File: config.mk
export PLATFORM = asap7
export DESIGN_NAME = traffic_light_ctrl
export DESIGN_NICKNAME = d
export VERILOG_FILES = /design/src/rtl/traffic_pkg.sv /design/src/rtl/tl_countdown.sv /design/src/rtl/traffic_light_ctrl.sv
export SDC_FILE = /design/constraint.sdc
export NUM_CORES = 1
export LEC_CHECK = 0
export ABC_AREA = 1
export BUFFER_PORTS_ARGS = -buffer_cell BUFx2_ASAP7_75t_R
export CORE_MARGIN = 1.5
export CORE_UTILIZATION = 40
export CORNER = WC
export CTS_CLUSTER_SIZE = 14
export DETAILED_ROUTE_END_ITERATION = 6
export PLACE_DENSITY_LB_ADDON = 0.15
export REMOVE_ABC_BUFFERS = 1
export SYNTH_ARGS = -nofsm -noshare
export SYNTH_HDL_FRONTEND = slang
export SYNTH_SLANG_ARGS = --single-unit
File: constraint.sdc
# times in ps, capacitances in fF
create_clock -name sys_clk -period 940 [get_ports sys_clk]
set_clock_uncertainty 20 [all_clocks]
set_input_delay 141 -clock sys_clk [delete_from_list [all_inputs] [get_ports sys_clk]]
set_output_delay 141 -clock sys_clk [all_outputs]
set_load 0.5 [all_outputs]
File: src/rtl/traffic_pkg.sv
// Shared types and light encodings for the traffic light controller.
package traffic_pkg;

  typedef enum logic [2:0] {
    StNsGreen  = 3'd0,
    StNsYellow = 3'd1,
    StRedA     = 3'd2,
    StEwGreen  = 3'd3,
    StEwYellow = 3'd4,
    StRedB     = 3'd5
  } tl_state_t;

  localparam logic [2:0] LT_RED = 3'b100;
  localparam logic [2:0] LT_YEL = 3'b010;
  localparam logic [2:0] LT_GRN = 3'b001;

  function automatic tl_state_t tl_next(input tl_state_t s);
    unique case (s)
      StNsGreen:  tl_next = StNsYellow;
      StNsYellow: tl_next = StRedA;
      StRedA:     tl_next = StEwGreen;
      StEwGreen:  tl_next = StEwYellow;
      StEwYellow: tl_next = StRedB;
      default:    tl_next = StNsGreen;
    endcase
  endfunction

  function automatic logic [2:0] ns_head(input tl_state_t s);
    unique case (s)
      StNsGreen:  ns_head = LT_GRN;
      StNsYellow: ns_head = LT_YEL;
      default:    ns_head = LT_RED;
    endcase
  endfunction

  function automatic logic [2:0] ew_head(input tl_state_t s);
    unique case (s)
      StEwGreen:  ew_head = LT_GRN;
      StEwYellow: ew_head = LT_YEL;
      default:    ew_head = LT_RED;
    endcase
  endfunction

  function automatic logic is_green(input tl_state_t s);
    return (s == StNsGreen) || (s == StEwGreen);
  endfunction

endpackage

File: src/rtl/tl_countdown.sv
// Loadable seconds down-counter; never counts below 1, done marks the final tick.
module tl_countdown #(
  parameter int unsigned CNT_W     = 6,
  parameter int unsigned RST_VAL   = 2,
  parameter int unsigned FORCE_VAL = 5
) (
  input  logic             clk_i,
  input  logic             rst_ni,
  input  logic             load_i,
  input  logic [CNT_W-1:0] load_val_i,
  input  logic             tick_i,
  input  logic             force_i,
  output logic [CNT_W-1:0] count_o,
  output logic             done_o
);

  localparam logic [CNT_W-1:0] One    = CNT_W'(1);
  localparam logic [CNT_W-1:0] RstC   = CNT_W'(RST_VAL);
  localparam logic [CNT_W-1:0] ForceC = CNT_W'(FORCE_VAL);

  logic [CNT_W-1:0] count_q, count_d;

  // Force beats a simultaneous tick: the tick is swallowed by the shortening.
  always_comb begin
    count_d = count_q;
    if (load_i) begin
      count_d = load_val_i;
    end else if (force_i) begin
      count_d = ForceC;
    end else if (tick_i && (count_q > One)) begin
      count_d = count_q - One;
    end
  end

  always_ff @(posedge clk_i or negedge rst_ni) begin
    if (!rst_ni) count_q <= RstC;
    else         count_q <= count_d;
  end

  assign count_o = count_q;
  assign done_o  = tick_i && (count_q == One);

endmodule

File: src/rtl/traffic_light_ctrl.sv
// Two-road intersection sequencer with per-phase countdown.
// Define TLC_PED_REQ_EN to enable pedestrian-request green shortening.
module traffic_light_ctrl
  import traffic_pkg::*;
#(
  parameter int unsigned GREEN_S  = 30,
  parameter int unsigned YELLOW_S = 3,
  parameter int unsigned ALLRED_S = 2,
  parameter int unsigned SHORT_S  = 5,
  parameter int unsigned CNT_W    = 6
) (
  input  logic             sys_clk,
  input  logic             sys_rst_n,
  input  logic             tick_1hz,
  input  logic             ped_req,
  output logic [2:0]       ns_light,
  output logic [2:0]       ew_light,
  output logic [CNT_W-1:0] remain,
  output logic             ped_ack
);

  localparam logic [CNT_W-1:0] ShortC = CNT_W'(SHORT_S);

  tl_state_t        state_q, state_d;
  logic [2:0]       ns_q, ew_q;
  logic             load, done, force_short;
  logic [CNT_W-1:0] load_val;

  function automatic logic [CNT_W-1:0] duration(input tl_state_t s);
    unique case (s)
      StNsGreen, StEwGreen:   duration = CNT_W'(GREEN_S);
      StNsYellow, StEwYellow: duration = CNT_W'(YELLOW_S);
      default:                duration = CNT_W'(ALLRED_S);
    endcase
  endfunction

  tl_countdown #(
    .CNT_W    (CNT_W),
    .RST_VAL  (ALLRED_S),
    .FORCE_VAL(SHORT_S)
  ) u_countdown (
    .clk_i     (sys_clk),
    .rst_ni    (sys_rst_n),
    .load_i    (load),
    .load_val_i(load_val),
    .tick_i    (tick_1hz),
    .force_i   (force_short),
    .count_o   (remain),
    .done_o    (done)
  );

  always_comb begin
    state_d  = state_q;
    load     = 1'b0;
    load_val = remain;
    if (done) begin
      state_d  = tl_next(state_q);
      load     = 1'b1;
      load_val = duration(state_d);
    end
  end

  // Heads are decoded from the next state so they land in the same register stage.
  always_ff @(posedge sys_clk or negedge sys_rst_n) begin
    if (!sys_rst_n) begin
      state_q <= StRedB;
      ns_q    <= LT_RED;
      ew_q    <= LT_RED;
    end else begin
      state_q <= state_d;
      ns_q    <= ns_head(state_d);
      ew_q    <= ew_head(state_d);
    end
  end

  assign ns_light = ns_q;
  assign ew_light = ew_q;

`ifdef TLC_PED_REQ_EN
  logic ped_pending_q, ped_pending_d;
  logic ped_ack_q, ped_ack_d;
  logic pend_now, service;

  // A request arriving this cycle is serviced as if it were already pending.
  always_comb begin
    pend_now      = ped_pending_q | ped_req;
    service       = pend_now && is_green(state_q);
    force_short   = service && (remain > ShortC);
    ped_pending_d = service ? 1'b0 : pend_now;
    ped_ack_d     = service;
  end

  always_ff @(posedge sys_clk or negedge sys_rst_n) begin
    if (!sys_rst_n) begin
      ped_pending_q <= 1'b0;
      ped_ack_q     <= 1'b0;
    end else begin
      ped_pending_q <= ped_pending_d;
      ped_ack_q     <= ped_ack_d;
    end
  end

  assign ped_ack = ped_ack_q;
`else
  logic unused_ped_req;
  assign unused_ped_req = ped_req;
  assign force_short    = 1'b0;
  assign ped_ack        = 1'b0;
`endif

endmodule

==> results of run 1 <==
## sequential cells by signal (all words and copies together) (netlist names)
register	flops
state_q	3
u_countdown.count_o	6
ns_light	3
ew_light	3
## worst max-delay path: stages, from the launching register on
cell         delay (ps)
DFFASRHQNx1         150
INVx5                30
BUFx2                36
## through the flow
stage | worst slack [ps] | total power (uW) | hold slack, ps | instance area, um^2
after global routing | 489 | 89.5 | 61.1 | 17.6
after floorplan | 561 | 66.2 | 70.1 | 14.9
final | 499 | 85.1 | 60.4 | 17.6
after detailed placement | 500 | 75.2 | 77.9 | 17.2
after global placement | 501 | 74.8 | 76.3 | 17.2
after CTS | 497 | 86.0 | 61.1 | 17.6
## layer usage
metal | routed length [um] | part of all wire, %
M2 | 92 | 41
M5 | 11 | 4.9
M6 | 0 | 0
M3 | 109 | 49
M4 | 11 | 4.9
M7 | 0 | 0
## cells in the mapped netlist (all sizes together)
cell type / instances / share of area, %
AND2: 3 / 1.8
AND3: 3 / 2.0
AO21: 4 / 2.4
AOI21: 5 / 4.0
AOI22: 2 / 2.0
BUF: 4 / 3.3
DFFASRHQN: 15 / 39
INV: 20 / 7.1
NAND2: 14 / 11
NAND3: 3 / 4.2
NOR2: 10 / 7.5
NOR3: 1 / 2.0
OA21: 3 / 2.1
OAI21: 15 / 12
TIEHI: 1 / 0.30
TIELO: 1 / 0.30
## power groups by stage
stage	Combinational [uW]	Clock, uW	Sequential (uW)
finish	45.2	11.0	28.8
global route	48.4	11.6	29.5
CTS	45.9	11.2	28.9
detailed placement	45.8	0	29.4
global placement	45.6	0	29.2
floorplan	37.6	0	28.6
## cells by family (layout without fill, tap and decap cells)
| group | Yosys count | in the layout | share of synthesized area [%] |
|---|---|---|---|
| AND/OR/NAND/NOR | 34 | 34 | 28.1 |
| AO/OA/AOI/OAI | 29 | 29 | 22.3 |
| buffers and inverters | 24 | 38 | 10.4 |
| flip-flops | 15 | 15 | 38.6 |
| other | 2 | 16 | 0.594 |
## area by class of cell
class,count,share of cell area (%)
repair buffers,14,5.80
well taps,44,7.30
flip-flops and latches,15,32.3
inverters,20,5.97
tie cells,16,3.98
clock buffers,4,2.40
multi-input cells,63,42.2
## how the worst max path moves through the flow
stage,slack [ps],to,cells after the start,from
after floorplan,561,u_countdown.count_o[4],5,u_countdown.count_o[0]
after global placement,501,ew_light[2],7,tick_1hz
after detailed placement,500,ew_light[2],7,tick_1hz
after CTS,497,remain[0],2,u_countdown.count_o[0]
after global routing,489,remain[0],2,u_countdown.count_o[0]
final,499,remain[0],2,u_countdown.count_o[0]
==> impl_metrics.py, run 1 <==
metrics = {
    "outcome": {
        "outcome": "completed",
    },
    "drt": {
        "drc_errors": 0,
        "ant_nets": 0,
        "routed_wl_um": 224,
        "first_iter_violations": 11,
        "wl_per_cell_um": 1.27,
        "vias": 890,
        "vias_per_cell": 5.06,
        "dr.pass1.iters": 2,
    },
    "worst_setup_path": {
        "r2r_cells": 5,
        "rrSetupSlack_ps": 538,
        "timing.rr.start": "u_countdown.count_o[0]",
        "crit_path_max_fanout": 5,
        "start_kind": "flop",
        "crit_required_ps": 779,
        "rr_endpoint": "u_countdown.count_o[4]",
        "worstPathArrival_ps": 280,
        "critPathKind": "reg2out",
        "end_kind": "output port",
    },
    "place": {
        "gp_routability_congestion": 0.465,
        "io_buffers": 14,
        "numPlacedInstances": 172,
        "hpwl_um": 184,
    },
    "sta": {
        "drv_slew": 0,
        "timing.final.setup_violations": 0,
        "fmax_mhz": 2270,
        "min_period_ps": 441,
        "worstMarginPinSlew_ps": 141,
        "worst_slew_margin_rel_pct": 55.9,
        "setup_tns_ps": 0,
        "period_share_pct": 46.9,
        "rsz0062_at_grt": "false",
        "hold_viol": 0,
    },
    "global_routing": {
        "grt_busiest_layer": "M2",
        "grtUsagem2_pct": 8.58,
        "grt_first_pass_wirelength_um": 393,
        "grt_usage_pct": 3.76,
        "grt_overflow_total": 0,
        "grt_use_m4_pct": 0.617,
        "m3_usage_pct": 7.27,
        "grt_pass1_vias": 899,
        "grt_start_max_net_pins": 16,
    },
    "power_and_ir_drop": {
        "power_density_nw_per_um2": 4840,
        "power_switching_uw": 39.5,
        "pwr-share-clk_pct": 12.9,
        "netSwitchingFraction_pct": 46.5,
        "p_int_uw": 45.4,
        "p_leak_uw": 0.162,
        "max-vdd-ir-drop_mv": 1.62,
        "comb_power_share_pct": 53.2,
        "p_seq_share_pct": 33.9,
    },
    "job": {
        "maxCapViolations": 0,
    },
    "synth": {
        "syn_area_um2": 14.7,
        "ys_types": 26,
        "syn_inst": 104,
        "synth_seq_cells": 15,
        "yosys_warnings": 1,
        "syn_avg_cell_area_um2": 0.142,
        "ys_seq_area_share_pct": 38.6,
    },
    "floorplan": {
        "ios": 17,
        "core_um2": 35.9,
        "die_h_um": 9.07,
        "die_x_um": 9.07,
        "rows": 22,
        "die-area_um2": 82.2,
        "start_util_pct": 41.0,
    },
    "finish": {
        "area_growth_syn_to_layout_pct": 19.4,
        "final_cell_mix": "17 x BUFx2, 16 x INVx1, 15 x OAI21x1, 15 x DFFASRHQNx1, 15 x TIEHIx1",
        "layout-drive-gt1-share_pct": 31.8,
        "fillerInstances": 191,
        "insertedDiodeCount": 0,
        "regArea_um2": 5.69,
        "multiInputGateArea_um2": 7.42,
        "layout_commonest_cell": "BUFx2",
        "post-route-util_pct": 48.9,
        "fin_nets": 137,
        "finalNonFillerCells": 176,
    },
    "worst_hold_path": {
        "hold_path_class": "in2async",
    },
    "clock_tree": {
        "path_clk_slew_ps": 45,
        "htreeDepth": 1,
        "cts_resized": 0,
        "ctsLongestPathBuffers": 2,
        "cts_tree": "done",
        "cts_sinks": 15,
        "cts_root_buffer": "BUFx2",
        "postCtsHoldBufs": 0,
        "numCtsBuffers": 3,
        "insertion_delay_ps": 64,
        "post-cts-setup-buffers": 0,
    },
}
Power figures use the tool's default switching activity.
==> run 2, diff against run 1 <==
ABC_AREA = 0   (was 1)
clock period = 420 ps   (was 940 ps; I/O delays follow)
==> run 2 against run 1 <==
  * Combinational power increased by 75%
  * Critical path type is now reg2reg
  * Global-route usage down 0.50 points
  * Hold slack got worse by 53 ps
  * Synthesized cell count down 18%
  * Sequential share of layout area increased by 5.7 points
  * Die area is 11% lower
  * Clock-buffer cell count did not move
  * Setup slack got worse by 440 ps
  * Critical endpoint is now u_countdown.count_o[2]
  * Power rose by 87%
  * Utilization increased by 1.3 points
  * Non-clock buffer count is 4 higher
  * Wire length decreased by 18%
==> impl_metrics.py, run 2 <==
metrics = {
    "synth": {
        "ys_types": 30,
        "synth_top_cell_area_share_pct": 46.1,
        "synth_top_area_cell": "DFFASRHQNx1",
        "syn_inst": 85,
        "ys.flop_type": "DFFASRHQNx1",
        "synth.area.top_cells": "DFFASRHQNx1 46%, AO21x1 8.5%, INVx1 5.3%",
        "synth_seq_cells": 15,
        "ys_top_cells_by_count": "15 x DFFASRHQNx1, 15 x INVx1, 12 x AO21x1",
        "syn_area_um2": 12.3,
        "ys_async_sr_fraction_pct": 100,
        "ys_seq_area_share_pct": 46.1,
        "syn_avg_cell_area_um2": 0.145,
        "yosys_warnings": 1,
    },
    "finish": {
        "final_cell_mix": "22 x BUFx2, 15 x INVx1, 15 x DFFASRHQNx1, 15 x TIEHIx1, 12 x AO21x1",
        "insertedDiodeCount": 0,
        "regArea_um2": 5.69,
        "area_growth_syn_to_layout_pct": 21.0,
        "fillerInstances": 166,
        "design_area_um2": 14.9,
        "layout-drive-gt1-share_pct": 35.7,
        "layout_commonest_cell": "BUFx2",
        "fin_nets": 120,
        "largest_reg_flops": 6,
        "multiInputGateArea_um2": 5.06,
    },
    "drt": {
        "ant_nets": 0,
        "drc_errors": 0,
        "first_iter_violations": 36,
        "dr.pass1.iters": 4,
        "vias": 768,
        "routed_wl_um": 183,
        "vias_per_cell": 4.95,
        "wl_per_cell_um": 1.18,
    },
    "worst_setup_path": {
        "crit_required_ps": 439,
        "timing.rr.start": "u_countdown.count_o[4]",
        "worstPathArrival_ps": 381,
        "critPathKind": "reg2reg",
        "crit_path_max_fanout": 4,
        "end_kind": "flop",
        "r2r_cells": 5,
        "rr_endpoint": "u_countdown.count_o[2]",
        "rrSetupSlack_ps": 58,
        "start_kind": "flop",
    },
    "power_and_ir_drop": {
        "comb_power_share_pct": 49.5,
        "p_int_uw": 101,
        "max-vdd-ir-drop_mv": 5.55,
        "power_density_nw_per_um2": 10700,
        "p_leak_uw": 0.133,
        "netSwitchingFraction_pct": 36.8,
        "p_seq_share_pct": 39.5,
        "pwr-share-clk_pct": 11.0,
        "power_switching_uw": 58.8,
    },
    "outcome": {
        "outcome": "completed",
    },
    "sta": {
        "drv_slew": 0,
        "period_share_pct": 86.1,
        "worst_slew_margin_rel_pct": 64.9,
        "min_period_ps": 362,
        "timing.final.setup_violations": 0,
        "setup_tns_ps": 0,
        "fmax_mhz": 2770,
        "hold_viol": 0,
        "finalWorstSetupSlack_ps": 58.4,
        "rsz0062_at_grt": "false",
        "worstMarginPinSlew_ps": 112,
    },
    "place": {
        "placed_area_um2": 14.6,
        "pre_cts_ws_ps": 59.8,
        "io_buffers": 14,
        "gp_routability_congestion": 0.464,
        "hpwl_um": 149,
    },
    "clock_tree": {
        "path_clk_slew_ps": 39,
        "insertion_delay_ps": 62,
        "numCtsBuffers": 3,
        "cts_root_buffer": "BUFx2",
        "cts_sinks": 15,
        "cts_resized": 0,
        "ctsLongestPathBuffers": 2,
        "htreeDepth": 1,
        "cts_tree": "done",
    },
    "floorplan": {
        "die-area_um2": 73.2,
        "die_x_um": 8.55,
        "ios": 17,
        "start_util_pct": 41.5,
        "core_um2": 29.7,
        "rows": 20,
        "die_h_um": 8.55,
    },
    "global_routing": {
        "grt_first_pass_wirelength_um": 320,
        "grt_start_max_net_pins": 16,
        "grt_usage_pct": 3.26,
        "grt_pass1_vias": 732,
        "grt_overflow_total": 0,
    },
    "job": {
        "maxCapViolations": 0,
    },
    "worst_hold_path": {
        "hold_path_class": "in2async",
    },
}
-- run 2: worst max-delay path, stage by stage, from the launching register on --
cell and delay [ps]:
DFFASRHQNx1 95, AND4x1 71, BUFx2 49, NOR2x1 28
XNOR2x2 49, OR2x2 26
-- run 2: layout make-up --
class / count / share of cell area (%)
Sequential cell: 15 / 38.1
Multi-Input combinational cell: 46 / 33.9
Timing Repair Buffer: 18 / 8.79
Tap cell: 40 / 7.81
Inverter: 16 / 4.79
Tie cell: 16 / 4.69
Clock buffer: 4 / 1.95
-- run 2: power groups by stage --
stage / registers (uW) / clock network (uW) / logic (uW)
floorplan: 64.2 / 0 / 57.4
global placement: 63.6 / 0 / 79.4
detailed placement: 64.2 / 0 / 79.5
CTS: 63.1 / 18.2 / 79.8
global route: 64.4 / 19.1 / 84.0
finish: 62.9 / 17.5 / 79.0
-- run 2: metal layers --
metal  vias up  share of wire [%]  wire, um  track usage [%]
M4          13                7.7        14             1.35
M1         314                  -         -                -
M5           0                5.5        10             1.81
M2         403                 40        73             6.87
M7           -                  0         0                0
M6           0                  0         0                0
M3          38                 46        85             6.00
-- run 2: stage by stage --
stage	util, %	hold slack (ps)	total power [uW]	cells
6_report	50.2	6.99	159	155
5_1_grt	50.2	6.36	168	155
4_1_cts	50.2	7.19	161	155
3_5_place_dp	49.0	64.7	144	150
3_3_place_gp	49.0	63.8	143	150
2_1_floorplan	-	0.158	122	93
-- run 2: worst max-delay path by stage --
stage / cells past startpoint / endpoint / slack [ps] / from
finish: 5 / u_countdown.count_o[2] / 58 / u_countdown.count_o[4]
global route: 5 / u_countdown.count_o[2] / 46 / u_countdown.count_o[4]
CTS: 5 / u_countdown.count_o[2] / 56 / u_countdown.count_o[5]
detailed placement: 5 / u_countdown.count_o[2] / 60 / u_countdown.count_o[5]
global placement: 5 / u_countdown.count_o[2] / 61 / u_countdown.count_o[5]
floorplan: 4 / u_countdown.count_o[2] / 33 / u_countdown.count_o[2]
-- run 2: cells by family after synthesis --
group / share of synthesized area, %
and+or+nand+nor: 17.8
other: 0.709
xor gates and xnor gates: 5.20
AOI/OAI and AO/OA: 18.0
DFF: 46.1
buffers and inverters: 12.2
-- run 2: repair_timing --
action / in CTS / in global routing
setup buffers: 0 / 0
hold buffers: 1 / 0
endpoints found under the hold margin: 15 / 0
==> run 3, diff against run 2 <==
==> constraint.sdc (replaced) <==
# times in ps, capacitances in fF
create_clock -name sys_clk -period 443 [get_ports sys_clk]
set_clock_uncertainty 20 [all_clocks]
set_input_delay 66.45 -clock sys_clk [delete_from_list [all_inputs] [get_ports sys_clk]]
set_output_delay 66.45 -clock sys_clk [all_outputs]
set_load 1 [all_outputs]
==> run 3 against run 2 <==
  * Power shrank 4.7%
  * Die area is the same
  * Non-clock buffer count decreased by 2
  * Cell count fell by 1.3%
  * Critical path type unchanged
  * Largest cell class unchanged
  * Largest power group unchanged
==> impl_metrics.py, run 3 (synthesis gave the netlist of run 2 again) <==
metrics = {
    "worst_setup_path": {
        "cp_top_family": "simple AND/OR/NAND/NOR gates",
        "crit_path_max_fanout": 10,
        "crit_required_ps": 465,
        "slowest_delay_ps": 111,
        "critPathKind": "reg2reg",
        "worstPathArrival_ps": 425,
        "start_kind": "flop",
        "worst-path-buf-inv": 0,
        "crit_slowest_cell": "DFFASRHQNx1",
        "end_kind": "flop",
        "crit_chain": "AND4x1 > AND3x4 > OA211x2 > OR2x2",
    },
    "drt": {
        "wl_per_cell_um": 1.25,
        "dr.pass1.iters": 2,
        "first_iter_violations": 20,
        "vias": 793,
        "routed_wl_um": 192,
        "drc_errors": 0,
        "vias_per_cell": 5.18,
        "ant_nets": 0,
    },
    "clock_tree": {
        "numCtsBuffers": 3,
        "cts_sinks": 15,
        "ctsLongestPathBuffers": 2,
        "insertion_delay_ps": 64,
        "path_clk_slew_ps": 43,
        "cts_tree": "done",
        "cts_root_buffer": "BUFx2",
        "htreeDepth": 1,
        "cts_resized": 0,
    },
    "global_routing": {
        "grt_first_pass_wirelength_um": 312,
        "grt_overflow_total": 0,
        "grt_start_max_net_pins": 16,
        "grt_usage_pct": 3.28,
        "grt_pass1_vias": 703,
    },
    "sta": {
        "hold_viol": 0,
        "finalWorstSetupSlack_ps": 40.9,
        "worst_slew_margin_rel_pct": 64.4,
        "setup_tns_ps": 0,
        "drv_slew": 0,
        "worstMarginPinSlew_ps": 114,
        "fmax_mhz": 2490,
        "min_period_ps": 402,
        "period_share_pct": 90.8,
        "timing.final.setup_violations": 0,
        "rsz0062_at_grt": "false",
    },
    "floorplan": {
        "core_um2": 29.7,
        "rows": 20,
        "start_util_pct": 41.5,
        "ios": 17,
        "die_h_um": 8.55,
        "die_x_um": 8.55,
        "die-area_um2": 73.2,
    },
    "power_and_ir_drop": {
        "p_int_uw": 93.9,
        "pwr-share-clk_pct": 11.3,
        "max-vdd-ir-drop_mv": 4.54,
        "power_switching_uw": 57.9,
        "p_seq_share_pct": 39.8,
        "netSwitchingFraction_pct": 38.1,
        "comb_power_share_pct": 48.9,
        "power_density_nw_per_um2": 10300,
        "p_leak_uw": 0.130,
    },
    "place": {
        "hpwl_um": 146,
        "pre_cts_ws_ps": 44.0,
        "gp_routability_congestion": 0.472,
        "io_buffers": 14,
    },
    "outcome": {
        "outcome": "completed",
    },
    "worst_hold_path": {
        "hold_path_class": "in2async",
    },
    "finish": {
        "largest_reg_flops": 6,
        "final_cell_mix": "20 x BUFx2, 15 x INVx1, 15 x DFFASRHQNx1, 15 x TIEHIx1, 12 x AO21x1",
        "layout_commonest_cell": "BUFx2",
        "area_growth_syn_to_layout_pct": 19.9,
        "layout-drive-gt1-share_pct": 34.5,
        "insertedDiodeCount": 0,
        "fin_nets": 118,
        "fillerInstances": 172,
    },
    "job": {
        "maxCapViolations": 0,
    },
}
-- run 3: cell count changes in the layout (fill, tap and decap cells not counted) --
| cell | before | now |
|---|---|---|
| BUFx2 | 22 | 20 |
-- run 3: final timing paths --
path	from	end	slack, ps	depth (start not counted)
setup / recovery	u_countdown.count_o[3]	u_countdown.count_o[4]	41	4
hold / removal	sys_rst_n	u_countdown.count_o[4]	8	2
setup reg to reg	u_countdown.count_o[3]	u_countdown.count_o[4]	41	4
hold reg to reg	u_countdown.count_o[5]	u_countdown.count_o[5]	96	2
max in group asynchronous	sys_rst_n	state_q[0]	326	2
min in group sys_clk	tick_1hz	u_countdown.count_o[0]	29	3
-- run 3: stage by stage --
step	cell area (um^2)	utilization, %	hold slack (ps)	instances	total power (uW)
2_1_floorplan	12.2	-	3.61	93	117
3_3_place_gp	14.4	48.5	67.7	148	136
6_report	14.8	49.7	7.81	153	152
3_5_place_dp	14.4	48.5	68.5	148	136
5_1_grt	14.8	49.7	8.04	153	159
4_1_cts	14.8	49.7	8.63	153	154
-- run 3: layer usage --
layer  wire length, um  track usage, %
M2                  76            7.31
M3                  90            5.71
M4                  13            1.19
M5                  11            1.98
M6                   0               0
M7                   0               0
-- run 3: final cells by class --
| cell class | instances | area [um^2] | share of cell area [%] |
|---|---|---|---|
| multi-input combinational | 46 | 5.06 | 34.2 |
| clock buffer | 4 | 0.292 | 1.97 |
| timing repair buffer | 16 | 1.17 | 7.89 |
| sequential | 15 | 5.69 | 38.5 |
| inverter | 16 | 0.714 | 4.83 |
| tap | 40 | 1.17 | 7.89 |
| tie | 16 | 0.700 | 4.73 |
-- run 3: worst register-to-register path, stage delays in order, from the launching register on --
cell and delay, ps:
DFFASRHQNx1 111, AND4x1 95, AND3x4 72, OA211x2 51, OR2x2 32
-- run 3: power groups by stage --
stage	registers, uW	clock network [uW]	logic (uW)
2_1_floorplan	60.9	0	56.5
3_3_place_gp	61.3	0	74.4
3_5_place_dp	61.6	0	74.8
4_1_cts	60.8	17.7	75.3
5_1_grt	61.9	18.7	78.7
6_report	60.5	17.1	74.3
-- run 3: timing repair --
| item | 4_1_cts | 5_1_grt |
|---|---|---|
| hold buffers | 1 | 0 |
| setup buffers | 0 | 0 |
| setup endpoints to repair | 0 | 0 |
| endpoints found under the hold margin | 10 | 0 |
